`src/rtl/ontransit_pkg.sv`:
```
// Shared types and defaults for the do/g/s requester.
// State encodings, default timing constants, grant counter width.
package ontransit_pkg;

  typedef enum logic [1:0] {
    IDLE    = 2'd0,
    ASSERT  = 2'd1,
    ACTIVE  = 2'd2,
    RELEASE = 2'd3
  } state_t;

  localparam int HOLD_MAX_DEF = 15;
  localparam int GAP_DEF      = 2;
  localparam int GRANT_W      = 8;

  function automatic logic [GRANT_W-1:0] sat_inc(
    input logic [GRANT_W-1:0] v
  );
    return (&v) ? v : v + 1'b1;
  endfunction

endpackage

```
`src/rtl/ontransit_cnt.sv`:
```
// Up counter with clear and terminal compare against a runtime limit.
// Shared between the grant wait and the release gap.
module ontransit_cnt #(
  parameter int CNT_W = 4
) (
  input  logic             clk,
  input  logic             rst,
  input  logic             clr,
  input  logic             inc,
  input  logic [CNT_W-1:0] limit,
  output logic             hit
);

  logic [CNT_W-1:0] cnt;

  always_ff @(posedge clk) begin
    if (rst || clr) begin
      cnt <= '0;
    end else if (inc) begin
      cnt <= cnt + 1'b1;
    end
  end

  assign hit = (cnt == limit);

endmodule

```
`src/rtl/ontransit_req.sv`:
```
// Requester FSM driving do_req into the grant side, consuming g/s pulses.
// ONTRANSIT_REQ_RETRY_EN: first grant timeout of a job silently retries once.
module ontransit_req
  import ontransit_pkg::*;
#(
  parameter int HOLD_MAX = HOLD_MAX_DEF,
  parameter int GAP      = GAP_DEF,
  parameter int CNT_W    = 4
) (
  input  logic               clk,
  input  logic               rst,
  input  logic               req_valid,
  output logic               req_ready,
  input  logic               g,
  input  logic               s,
  output logic               do_req,
  output logic               busy,
  output logic               done,
  output logic               timeout,
  output logic [GRANT_W-1:0] grants
);

  localparam logic [CNT_W-1:0] HOLD_LIM = CNT_W'(HOLD_MAX - 1);
  // GAP=0 compares against 0, so the first release cycle already hits
  localparam logic [CNT_W-1:0] GAP_LIM =
    (GAP == 0) ? '0 : CNT_W'(GAP - 1);

  state_t state;

  logic accept;
  logic grant_ev;
  logic fin;
  logic expire;
  logic gap_end;
  logic rearm_to;
  logic rearm;
  logic to_pulse;
  logic cnt_clr;
  logic cnt_inc;
  logic cnt_hit;
  logic [CNT_W-1:0] cnt_lim;

`ifdef ONTRANSIT_REQ_RETRY_EN
  logic retry;
`endif

  assign req_ready = (state == IDLE);
  assign busy      = (state != IDLE);

  always_comb begin
    accept   = req_ready & req_valid;
    grant_ev = (state == ASSERT) & g;
    fin      = (grant_ev & s) | ((state == ACTIVE) & s);
    expire   = (state == ASSERT) & ~g & cnt_hit;
    gap_end  = (state == RELEASE) & cnt_hit;
`ifdef ONTRANSIT_REQ_RETRY_EN
    rearm_to = expire & ~retry;
    rearm    = gap_end & retry;
`else
    rearm_to = 1'b0;
    rearm    = 1'b0;
`endif
    to_pulse = expire & ~rearm_to;
    cnt_clr  = accept | grant_ev | expire | fin | gap_end;
    cnt_inc  = (state == ASSERT) | (state == RELEASE);
    cnt_lim  = (state == ASSERT) ? HOLD_LIM : GAP_LIM;
  end

  ontransit_cnt #(
    .CNT_W(CNT_W)
  ) u_cnt (
    .clk  (clk),
    .rst  (rst),
    .clr  (cnt_clr),
    .inc  (cnt_inc),
    .limit(cnt_lim),
    .hit  (cnt_hit)
  );

  always_ff @(posedge clk) begin
    if (rst) begin
      state   <= IDLE;
      do_req  <= 1'b0;
      done    <= 1'b0;
      timeout <= 1'b0;
      grants  <= '0;
    end else begin
      done    <= fin;
      timeout <= to_pulse;
      if (grant_ev) begin
        grants <= sat_inc(grants);
      end
      unique case (1'b1)
        accept: begin
          state  <= ASSERT;
          do_req <= 1'b1;
        end
        grant_ev & ~s: begin
          state <= ACTIVE;
        end
        fin | expire: begin
          state  <= RELEASE;
          do_req <= 1'b0;
        end
        gap_end: begin
          state  <= rearm ? ASSERT : IDLE;
          do_req <= rearm;
        end
        default: ;
      endcase
    end
  end

`ifdef ONTRANSIT_REQ_RETRY_EN
  // set during the retry gap and retry wait; any job end clears it
  always_ff @(posedge clk) begin
    if (rst || accept || fin || to_pulse) begin
      retry <= 1'b0;
    end else if (rearm_to) begin
      retry <= 1'b1;
    end
  end
`endif

endmodule

```
`config.mk`:
```
export PLATFORM = ihp-sg13g2
export DESIGN_NAME = ontransit_req
export DESIGN_NICKNAME = d
export VERILOG_FILES = /design/src/rtl/ontransit_pkg.sv /design/src/rtl/ontransit_cnt.sv /design/src/rtl/ontransit_req.sv
export SDC_FILE = /design/constraint.sdc
export NUM_CORES = 1
export LEC_CHECK = 0
export BUFFER_PORTS_ARGS = -buffer_cell sg13g2_buf_1
export CAP_MARGIN = 20
export CORE_AREA = 25 25 88 91
export CTS_CLUSTER_SIZE = 7
export DETAILED_ROUTE_END_ITERATION = 7
export DIE_AREA = 0 0 113 116
export PLACE_DENSITY = 0.67
export SLEW_MARGIN = 10
export SYNTH_ARGS = -nofsm -noshare
export SYNTH_HDL_FRONTEND = slang
export SYNTH_SLANG_ARGS = --single-unit
```
`constraint.sdc`:
```
create_clock -name clk -period 1.5 [get_ports clk]
set_clock_uncertainty 0.2 [all_clocks]
set_input_delay 0.3 -clock clk [delete_from_list [all_inputs] [get_ports clk]]
set_output_delay 0.3 -clock clk [all_outputs]
set_load 0.1 [all_outputs]
```
After elaboration in Yosys (flattened, before gate mapping)

Index checks and enable logic that the tools add are counted.

Equality and inequality tests: 4
Bitwise operators: 18
Reduce and logical (&&, ||, !) cells: 8
Add/sub/neg operators: 2
Muxes and demuxes: 3

Operators with widths:

| cell                | number |
|---|---|
| $add 8x1->8 const B | 1 |
| $and 1x1->1         | 8 |
| $pmux 2 s4          | 1 |
| $reduce_and 8->1    | 1 |
| $or 1x1->1          | 7 |
| $add 4x1->4 const B | 1 |
| $eq 2x2->1 const B  | 2 |
| $eq 4x4->1          | 1 |
| $mux 4              | 1 |
| $reduce_bool 2->1   | 2 |
| $reduce_bool 4->1   | 1 |
| $not 1->1           | 3 |
| $eq 2x1->1 const B  | 1 |
| $logic_not 2->1     | 1 |
| $pmux 1 s2          | 1 |
| $reduce_and 2->1    | 1 |
| $reduce_or 2->1     | 1 |
| $logic_or 1x1->1    | 1 |

Word-level logic and storage cells: 41
Input bits: 5
Output and inout port bits: 13
Register bits: 17

Longest topological paths before layout

Gate-level depths: netlist of run 1.

Word-level depth: 8
Depth in mapped cells: 6
Mapped depth without buffers: 4

Modules after synthesis

From an unflattened synthesis of run 1, not the netlist that was laid out.

Cell total of the unflattened synthesis: 104
Area total of the unflattened synthesis: 1,694.6 um^2

By module, submodules not included:

| module        | area an instance (um^2) | seq. area each (um^2) | instances | cells an instance |
|---|---|---|---|---|
| ontransit_req | 1,293.6                 | 636.9                 | 1         | 83 |
| ontransit_cnt | 401.0                   | 196.0                 | 1         | 21 |

Worst setup path before layout of run 1

No wires, ideal clock.

Kind: register -> register
From: reg state[0]
To: reg do_req
Data required time: 1.173 ns
Library setup time: 0.127 ns
Cell stages (with the launch flop): 6
Buffers on the path: 1
Clock period less this slack: 1.419 ns
Arrival: 1.092 ns
Path slack: 0.081 ns
Path through: dfrbpq_1 buf_8 or2_2 inv_1 nand2_1 a21oi_1

Elaborated cells between the ends (all ways): 18
Those cells by class: eq/ne: 4; mux: 2; bitwise: 9; reduce/logical: 3

RTL lines:

| element                                         | line                 | text |
|---|---|---|
| start, declared                                 | ontransit_req.sv:28  | `state_t state;` |
| start signal, assigned                          | ontransit_req.sv:106 | `state <= rearm ? ASSERT : IDLE;` |
| $logic_not 2->1 (*)                             | ontransit_req.sv:47  | `assign req_ready = (state == IDLE);` |
| net req_ready                                   | ontransit_req.sv:13  | `output logic req_ready,` |
| $and 1x1->1 (*)                                 | ontransit_req.sv:51  | `accept = req_ready & req_valid;` |
| $pmux 1 s2 or $reduce_bool 2->1 (tied branches) | --                   |  |
| end signal, assigned                            | ontransit_req.sv:107 | `do_req <= rearm;` |
| end, declared                                   | ontransit_req.sv:16  | `output logic do_req,` |

Mark *: on every way through the listed nets, which the timed path passes. The rest lies on a longest branch.
A chain may end at the register's enable or synchronous reset.

Worst setup path after layout of run 1

From: reg state[0]
To: out req_ready

Cells in the longest elaborated chain, start to end: 1

Ends and longest elaborated chain:

| element         | line |
|---|---|
| $logic_not 2->1 | ontransit_req.sv:47 |
| end, declared   | ontransit_req.sv:13 |

No other way between the ends.

==> results of run 1 <==
-- critical path: stages (launching register included) --
cell	delay, ns
dfrbpq_1	0.24
buf_1	0.11
or2_2	0.14
inv_1	0.05
buf_4	0.16
-- kinds of logic after synthesis --
logic type	count (synthesis)	share of synthesized area (%)
compound gates	15	8.92
xor+xnor	4	3.52
buf+inv	8	4.41
flops	17	50.6
other cells	1	0.441
simple gates	54	32.2
-- per-layer routing --
layer	track usage [%]	vias up	routed length [um]
Metal3	4.45	11	1080
Metal5	0	-	0
Metal4	0	0	42
Metal2	8.86	324	1710
Metal1	-	421	-
-- area by class of cell --
| cell class | instances | area (um2) | share of cell area, % |
|---|---|---|---|
| clock buffers | 5 | 45.4 | 2.31 |
| clock inverters | 3 | 16.3 | 0.833 |
| inverters | 5 | 27.2 | 1.39 |
| multi-input cells | 73 | 735 | 37.5 |
| flip-flops and latches | 17 | 833 | 42.5 |
| tie cells | 17 | 123 | 6.29 |
| repair buffers | 21 | 181 | 9.25 |
-- path summary, 6_finish.rpt --
kind	end	slack (ns)
setup / recovery	req_ready	0.12
hold / removal	do_req$_SDFFE_PP0P_	0.12
setup reg to reg	u_cnt.cnt[3]$_SDFFE_PP0P_	0.24
hold reg to reg	do_req$_SDFFE_PP0P_	0.12
-- cell usage after synthesis (2+ instances only) --
cell | instances | area (um2)
nor2_1 | 7 | 50.8
inv_1 | 5 | 27.2
nand3b_1 | 4 | 50.8
nand2b_1 | 6 | 54.4
and3_1 | 2 | 25.4
xor2_1 | 3 | 43.5
or4_1 | 2 | 29.0
nand2_1 | 6 | 43.5
and2_1 | 3 | 27.2
a21o_1 | 3 | 38.1
a21oi_1 | 11 | 99.8
nand3_1 | 4 | 36.3
and4_1 | 2 | 29.0
nor3_1 | 11 | 99.8
dfrbpq_1 | 17 | 833
-- state kept, by name, summed over array words and instances (netlist names) --
register / cells
grants: 8
u_cnt.cnt: 4
state: 2
do_req: 1
done: 1
timeout: 1
-- per-stage QoR --
| step | instances | power [mW] | setup WS, ns | utilization [%] |
|---|---|---|---|---|
| 6_report | 141 | 0.986 | 0.117 | 48.9 |
| 5_1_grt | 141 | 1.03 | 0.0314 | 48.9 |
| 4_1_cts | 141 | 0.996 | 0.0926 | 48.9 |
| 3_5_place_dp | 133 | 0.827 | 0.150 | 47.4 |
| 3_3_place_gp | 133 | 0.825 | 0.196 | 47.4 |
| 2_1_floorplan | 115 | 0.795 | 0.0814 | - |
-- power by group --
group | switching, mW | internal (mW)
Sequential | 0.0134 | 0.637
Combinational | 0.118 | 0.0484
Clock | 0.0984 | 0.0721
Total | 0.229 | 0.757
==> impl_metrics.py, run 1 <==
metrics = {
    "placed_design": {
        "port_buffers": 17,
        "placedInstanceArea_mm2": 0.00190,
        "routabilityCongestion": 0.484,
        "hpwl_um": 2330,
    },
    "timing": {
        "hold_viol_final": 0,
        "period_share_pct": 92.2,
        "slew_viol_final": 0,
        "min_period_ns": 1.38,
        "slew_headroom_pct": 83.2,
        "setup_viol_count_final": 0,
        "tns_ns": 0,
        "max_freq_mhz": 723,
        "holdWs_ns": 0.119,
        "rsz0062_at_grt": "no",
        "tightest_slew_ns": 0.421,
        "drv_fanout": 0,
    },
    "floorplan": {
        "dieArea_mm2": 0.0131,
        "start_util_pct": 41.1,
        "die_h_um": 116,
        "io_pins": 18,
        "die_width_um": 113,
        "core-area_mm2": 0.00401,
        "fp-row-count": 17,
        "taps": 0,
    },
    "worst_setup_path": {
        "worstReg2RegStart": "state[0]$_SDFFE_PP0P_",
        "critPathMaxFanout": 7,
        "start_kind": "register",
        "crit_type": "reg -> out",
        "arrival_ns": 0.88,
        "crit_start": "state[0]$_SDFFE_PP0P_",
        "cp-end-kind": "primary output",
        "critPathRequiredTime_ns": 1.00,
        "r2r_cells": 5,
    },
    "logic_synthesis": {
        "synth_cell_types": 28,
        "yosysWarnings": 1,
        "syn_avg_cell_area_um2": 16.6,
        "synth_flop_cell": "dfrbpq_1",
        "ys_ff_latch": 17,
        "seq_area_frac_synth_pct": 50.6,
        "syn-cell-area_mm2": 0.00165,
        "synth_cells": 99,
    },
    "layout": {
        "stdcell_area_mm2": 0.00196,
        "diodes": 0,
        "syn2layout_area_growth_pct": 19.1,
        "nNetsFinal": 145,
        "n_fill_cell": 249,
        "drive_gt1_share_pct": 12.8,
        "final_cell_mix": "17 x dfrbpq_1, 17 x tiehi, 13 x buf_2",
    },
    "worst_hold_path": {
        "hold_class": "reg -> reg",
        "hold_start": "do_req$_SDFFE_PP0P_",
        "holdPathStages": 2,
    },
    "global_route": {
        "grt_usage_pct": 3.22,
        "antenna_found_initial": 0,
        "grt_max_degree": 9,
        "grt.overflow.total": 0,
        "grt_pass1_vias": 724,
        "grt_pass1_wl_um": 4490,
    },
    "power_and_ir_drop": {
        "p_leak_nw": 132,
        "power.density_mw_per_mm2": 503,
        "max-vdd-ir-drop_uv": 3020,
    },
    "clocking": {
        "cts_setup_buffers": 0,
        "cts_tree": "built",
        "cts_made_buffers": 5,
        "root_buffer": "buf_2",
        "clk_latency_ns": 0.18,
        "clkTransAtPathRegs_ns": 0.05,
        "ctsResizeCount": 0,
        "clockBufferDepth": 2,
        "holdBufCountCts": 0,
        "h-tree-depth": 2,
        "cts_sinks": 17,
    },
    "detailed_routing": {
        "drc": 0,
        "routedWlPerCell_um": 20.1,
        "via_per_inst": 5.36,
        "vias": 756,
        "ant_nets": 0,
        "first_pass_iters": 4,
        "drtIter0Drc": 47,
        "wl_um": 2840,
    },
    "flow_run": {
        "cap_violations": 0,
    },
    "run_status": {
        "status": "completed",
    },
}
Power figures use the tool's default switching activity.
==> run 2, diff against run 1 <==
--- a/config.mk
+++ b/config.mk
@@ -7,10 +7,10 @@
 export LEC_CHECK = 0
 export BUFFER_PORTS_ARGS = -buffer_cell sg13g2_buf_1
 export CAP_MARGIN = 20
-export CORE_AREA = 25 25 88 91
+export CORE_AREA = 22 22 85 88
 export CTS_CLUSTER_SIZE = 7
 export DETAILED_ROUTE_END_ITERATION = 7
-export DIE_AREA = 0 0 113 116
+export DIE_AREA = 0 0 107 110
 export PLACE_DENSITY = 0.67
 export SLEW_MARGIN = 10
 export SYNTH_ARGS = -nofsm -noshare
==> impl_metrics.py, run 2 (synthesized netlist as in run 1, its figures left out) <==
metrics = {
    "power_and_ir_drop": {
        "max-vdd-ir-drop_uv": 2150,
        "p_leak_nw": 134,
        "swShare_pct": 24.0,
        "power.density_mw_per_mm2": 505,
        "p_clk_share_pct": 17.9,
        "p_int_uw": 758,
        "power_switching_uw": 239,
        "comb_power_share_pct": 17.5,
        "total_power_uw": 997,
        "p_seq_share_pct": 64.6,
    },
    "detailed_routing": {
        "dr_wl_metal4_um": 43,
        "wl_um": 2870,
        "vias": 760,
        "ant_nets": 0,
        "routedWlPerCell_um": 20.0,
        "drtIter0Drc": 40,
        "via_per_inst": 5.31,
        "metal2Wirelength_um": 1700,
        "drc": 0,
        "first_pass_iters": 4,
        "metal3_wirelength_um": 1120,
    },
    "timing": {
        "setup_viol_count_final": 0,
        "slew_viol_final": 0,
        "slew_headroom_pct": 83.1,
        "tns_ns": 0,
        "tightest_slew_ns": 0.424,
        "holdWs_ns": 0.106,
        "period_share_pct": 93.1,
        "rsz0062_at_grt": "no",
        "min_period_ns": 1.40,
        "max_freq_mhz": 716,
        "drv_fanout": 0,
        "hold_viol_final": 0,
    },
    "layout": {
        "nNetsFinal": 147,
        "syn2layout_area_growth_pct": 19.8,
        "drive_gt1_share_pct": 11.9,
        "reg.largest.list": "grants x8, u_cnt.cnt x4, state x2",
        "final_cells": 143,
        "diodes": 0,
        "largest_reg_flops": 8,
        "regMostFlops": "grants",
        "final_cell_mix": "17 x dfrbpq_1, 17 x tiehi, 14 x buf_1",
    },
    "global_route": {
        "grt.overflow.total": 0,
        "antenna_found_initial": 0,
        "grt_usage_pct": 3.78,
        "grt_pass1_wl_um": 4740,
        "grt_pass1_vias": 799,
        "grt_max_degree": 9,
    },
    "placed_design": {
        "routabilityCongestion": 0.466,
        "hpwl_um": 2270,
        "dp_cells": 135,
        "port_buffers": 17,
    },
    "clocking": {
        "cts_made_buffers": 5,
        "clk_latency_ns": 0.19,
        "ctsResizeCount": 0,
        "h-tree-depth": 2,
        "cts_tree": "built",
        "holdBufCountCts": 0,
        "cts_sinks": 17,
        "cts_setup_buffers": 0,
        "root_buffer": "buf_2",
        "clockBufferDepth": 2,
        "clkTransAtPathRegs_ns": 0.06,
    },
    "flow_run": {
        "cap_violations": 0,
    },
    "worst_setup_path": {
        "crit_start": "state[0]$_SDFFE_PP0P_",
        "cp-end-kind": "primary output",
        "critPathRequiredTime_ns": 1.00,
        "crit_type": "reg -> out",
        "critPathMaxFanout": 8,
        "arrival_ns": 0.90,
        "start_kind": "register",
        "worstReg2RegStart": "state[0]$_SDFFE_PP0P_",
    },
    "worst_hold_path": {
        "hold_class": "in -> reg",
        "hold_start": "req_valid",
    },
    "floorplan": {
        "dieArea_mm2": 0.0118,
        "die_width_um": 107,
        "core-area_mm2": 0.00404,
        "die_h_um": 110,
        "io_pins": 18,
        "taps": 0,
        "start_util_pct": 40.8,
        "fp-row-count": 17,
    },
    "run_status": {
        "status": "completed",
    },
}
run 2: path summary, 6_finish.rpt:
check        cells after the start  slack (ns)                   endpoint
max                              4        0.10                  req_ready
min                              3        0.11        do_req$_SDFFE_PP0P_
max reg2reg                      5        0.27  u_cnt.cnt[1]$_SDFFE_PP0P_
min reg2reg                      2        0.12     grants[5]$_SDFFE_PP0P_
run 2: critical path, stage by stage (launching register included):
cell	delay [ns]
dfrbpq_1	0.20
buf_1	0.13
or2_2	0.16
inv_1	0.05
buf_4	0.17
run 2: stage by stage:
step / utilization (%) / setup slack (ns) / area, um2
after floorplan: - / 0.0814 / 1760
after global placement: 47.3 / 0.158 / 1910
after detailed placement: 47.3 / 0.139 / 1910
after CTS: 48.9 / 0.0765 / 1970
after global routing: 48.9 / 0.00617 / 1970
final: 48.9 / 0.103 / 1970
run 2: final cells by class:
class                           count  area [um2]
Tie cell                           17         123
Fill cell                         250        2070
Clock buffer                        5        45.4
Clock inverter                      3        16.3
Multi-Input combinational cell     73         735
Timing Repair Buffer               23         194
Inverter                            5        27.2
Sequential cell                    17         833
run 2: layer usage:
metal / part of all wire [%] / vias up / global-route usage [%]
Metal5: 0 / - / 0
Metal4: 1.5 / 0 / 0
Metal3: 39 / 10 / 5.38
Metal2: 59 / 325 / 10.3
Metal1: - / 425 / -
run 2: power by group through the flow:
| stage | Combinational, mW | Clock, mW | Sequential (mW) |
|---|---|---|---|
| 2_1_floorplan | 0.112 | 0 | 0.683 |
| 3_3_place_gp | 0.173 | 0 | 0.655 |
| 3_5_place_dp | 0.174 | 0 | 0.656 |
| 4_1_cts | 0.175 | 0.188 | 0.645 |
| 5_1_grt | 0.189 | 0.206 | 0.645 |
| 6_report | 0.174 | 0.178 | 0.645 |
==> run 3, diff against run 2 <==
--- a/config.mk
+++ b/config.mk
@@ -11,7 +11,7 @@
 export CTS_CLUSTER_SIZE = 7
 export DETAILED_ROUTE_END_ITERATION = 7
 export DIE_AREA = 0 0 107 110
-export PLACE_DENSITY = 0.67
+export PLACE_DENSITY = 0.69
 export SLEW_MARGIN = 10
 export SYNTH_ARGS = -nofsm -noshare
 export SYNTH_HDL_FRONTEND = slang
==> constraint.sdc (replaced) <==
create_clock -name clk -period 1.28 [get_ports clk]
set_clock_uncertainty 0.2 [all_clocks]
set_input_delay 0.256 -clock clk [delete_from_list [all_inputs] [get_ports clk]]
set_output_delay 0.256 -clock clk [all_outputs]
set_load 0.1 [all_outputs]
==> impl_metrics.py, run 3 (synthesized netlist as in run 1, its figures left out) <==
metrics = {
    "worst_setup_path": {
        "critPathMaxStageDelay_ns": 0.21,
        "start_kind": "register",
        "worstReg2RegStart": "state[1]$_SDFFE_PP0P_",
        "path_cells": "buf_1, or2_2, inv_2, buf_8",
        "crit_type": "reg -> out",
        "worst-path-buf-inv": 3,
        "cp-end-kind": "primary output",
        "r2r_cells": 5,
        "critPathRequiredTime_ns": 0.82,
        "ff2ff_setup_slack_ns": 0.12,
        "arrival_ns": 0.78,
        "cp_top_family": "buffers and inverters",
        "regToRegEndpoint": "grants[6]$_SDFFE_PP0P_",
        "cpMaxStageDelayCell": "dfrbpq_2",
        "critPathMaxFanout": 5,
    },
    "layout": {
        "stdcell_area_mm2": 0.00207,
        "final_cell_mix": "17 x buf_2, 17 x tiehi, 12 x buf_1",
        "regMostFlops": "grants",
        "largest_reg_flops": 8,
        "ff_latch_area_um2": 851,
        "nNetsFinal": 151,
        "final_cells": 147,
        "diodes": 0,
        "n_fill_cell": 250,
        "reg.largest.list": "grants x8, u_cnt.cnt x4, state x2",
        "syn2layout_area_growth_pct": 25.6,
        "drive_gt1_share_pct": 23.8,
        "multi_input_area_um2": 746,
    },
    "detailed_routing": {
        "via_per_inst": 5.07,
        "routedWlPerCell_um": 18.6,
        "first_pass_iters": 4,
        "vias": 745,
        "drc": 0,
        "drtIter0Drc": 39,
        "wl_um": 2730,
        "ant_nets": 0,
    },
    "global_route": {
        "antenna_found_initial": 0,
        "grt_max_degree": 9,
        "grt_pass1_vias": 732,
        "grt_pass1_wl_um": 4280,
        "grt_usage_pct": 3.46,
        "grt.overflow.total": 0,
    },
    "clocking": {
        "cts_made_buffers": 5,
        "h-tree-depth": 2,
        "cts_tree": "built",
        "clockBufferDepth": 2,
        "clk_latency_ns": 0.19,
        "root_buffer": "buf_2",
        "cts_sinks": 17,
        "clkTransAtPathRegs_ns": 0.05,
    },
    "flow_run": {
        "cap_violations": 0,
    },
    "placed_design": {
        "routabilityCongestion": 0.453,
        "placedInstanceArea_mm2": 0.00198,
        "port_buffers": 17,
        "dpl_worst_slack_ns": 0.00193,
        "hpwl_um": 2120,
        "dp_cells": 137,
    },
    "power_and_ir_drop": {
        "p_leak_nw": 130,
        "total_power_mw": 1.20,
        "power.density_mw_per_mm2": 579,
        "max-vdd-ir-drop_uv": 3850,
    },
    "floorplan": {
        "core-area_mm2": 0.00404,
        "die_h_um": 110,
        "taps": 0,
        "dieArea_mm2": 0.0118,
        "fp-row-count": 17,
        "io_pins": 18,
        "die_width_um": 107,
        "start_util_pct": 40.8,
    },
    "timing": {
        "slew_viol_final": 0,
        "hold_viol_final": 0,
        "period_share_pct": 96.4,
        "tns_ns": 0,
        "max_freq_mhz": 810,
        "rsz0062_at_grt": "yes",
        "tightest_slew_ns": 0.223,
        "drv_fanout": 0,
        "setup_viol_count_final": 0,
        "slew_headroom_pct": 91.1,
        "fin_ws_ns": 0.0462,
        "min_period_ns": 1.23,
    },
    "worst_hold_path": {
        "holdPathEnd": "do_req$_SDFFE_PP0P_",
        "holdPathStages": 3,
        "hold_class": "in -> reg",
        "hold_start": "req_valid",
    },
    "run_status": {
        "status": "completed",
    },
}
## run 3: worst max path at each step
stage	startpoint	end	slack [ns]	cells after the start
after floorplan	state[0]$_SDFFE_PP0P_	do_req$_SDFFE_PP0P_	0.03	5
after global placement	g	grants[4]$_SDFFE_PP0P_	0.02	6
after detailed placement	g	grants[6]$_SDFFE_PP0P_	0.002	6
after CTS	state[0]$_SDFFE_PP0P_	req_ready	0.01	4
after global routing	state[0]$_SDFFE_PP0P_	req_ready	-0.02	4
final	state[0]$_SDFFE_PP0P_	req_ready	0.05	4
## run 3: area by class of cell
cell class	count	area share [%]
multi-input cells	73	36.1
repair buffers	27	12.5
clock buffers	5	2.19
flip-flops and latches	17	41.1
inverters	5	1.40
clock inverters	3	0.789
tie cells	17	5.96
## run 3: worst reg2reg max path, stage delays in order, from the launching register on
cell      delay (ns)
dfrbpq_2        0.22
nand3b_1        0.13
buf_4           0.11
nor4_2          0.18
and3_1          0.16
nor3_1          0.03
## run 3: repair_timing
item,4_1_cts,5_1_grt
hold buffers,0,0
gates resized for setup,1,2
endpoints found under the setup margin,1,4
setup buffers,0,3
## run 3: through the flow
step / hold WS (ns) / utilization [%]
detailed placement: 0.0945 / 48.9
global placement: 0.0879 / 48.9
finish: 0.0711 / 51.2
global route: 0.0714 / 51.2
floorplan: 0.120 / -
CTS: 0.0606 / 50.3
## run 3: report_power, final
group	switching, mW	internal, mW
Sequential	0.0141	0.749
Clock	0.126	0.0846
Combinational	0.144	0.0798
Total	0.284	0.914
## run 3: metal layers
metal / vias to the layer above / GRT usage (%) / wire length (um)
Metal1: 433 / - / -
Metal2: 302 / 9.84 / 1720
Metal3: 10 / 4.59 / 958
Metal4: 0 / 0 / 49
Metal5: - / 0 / 0
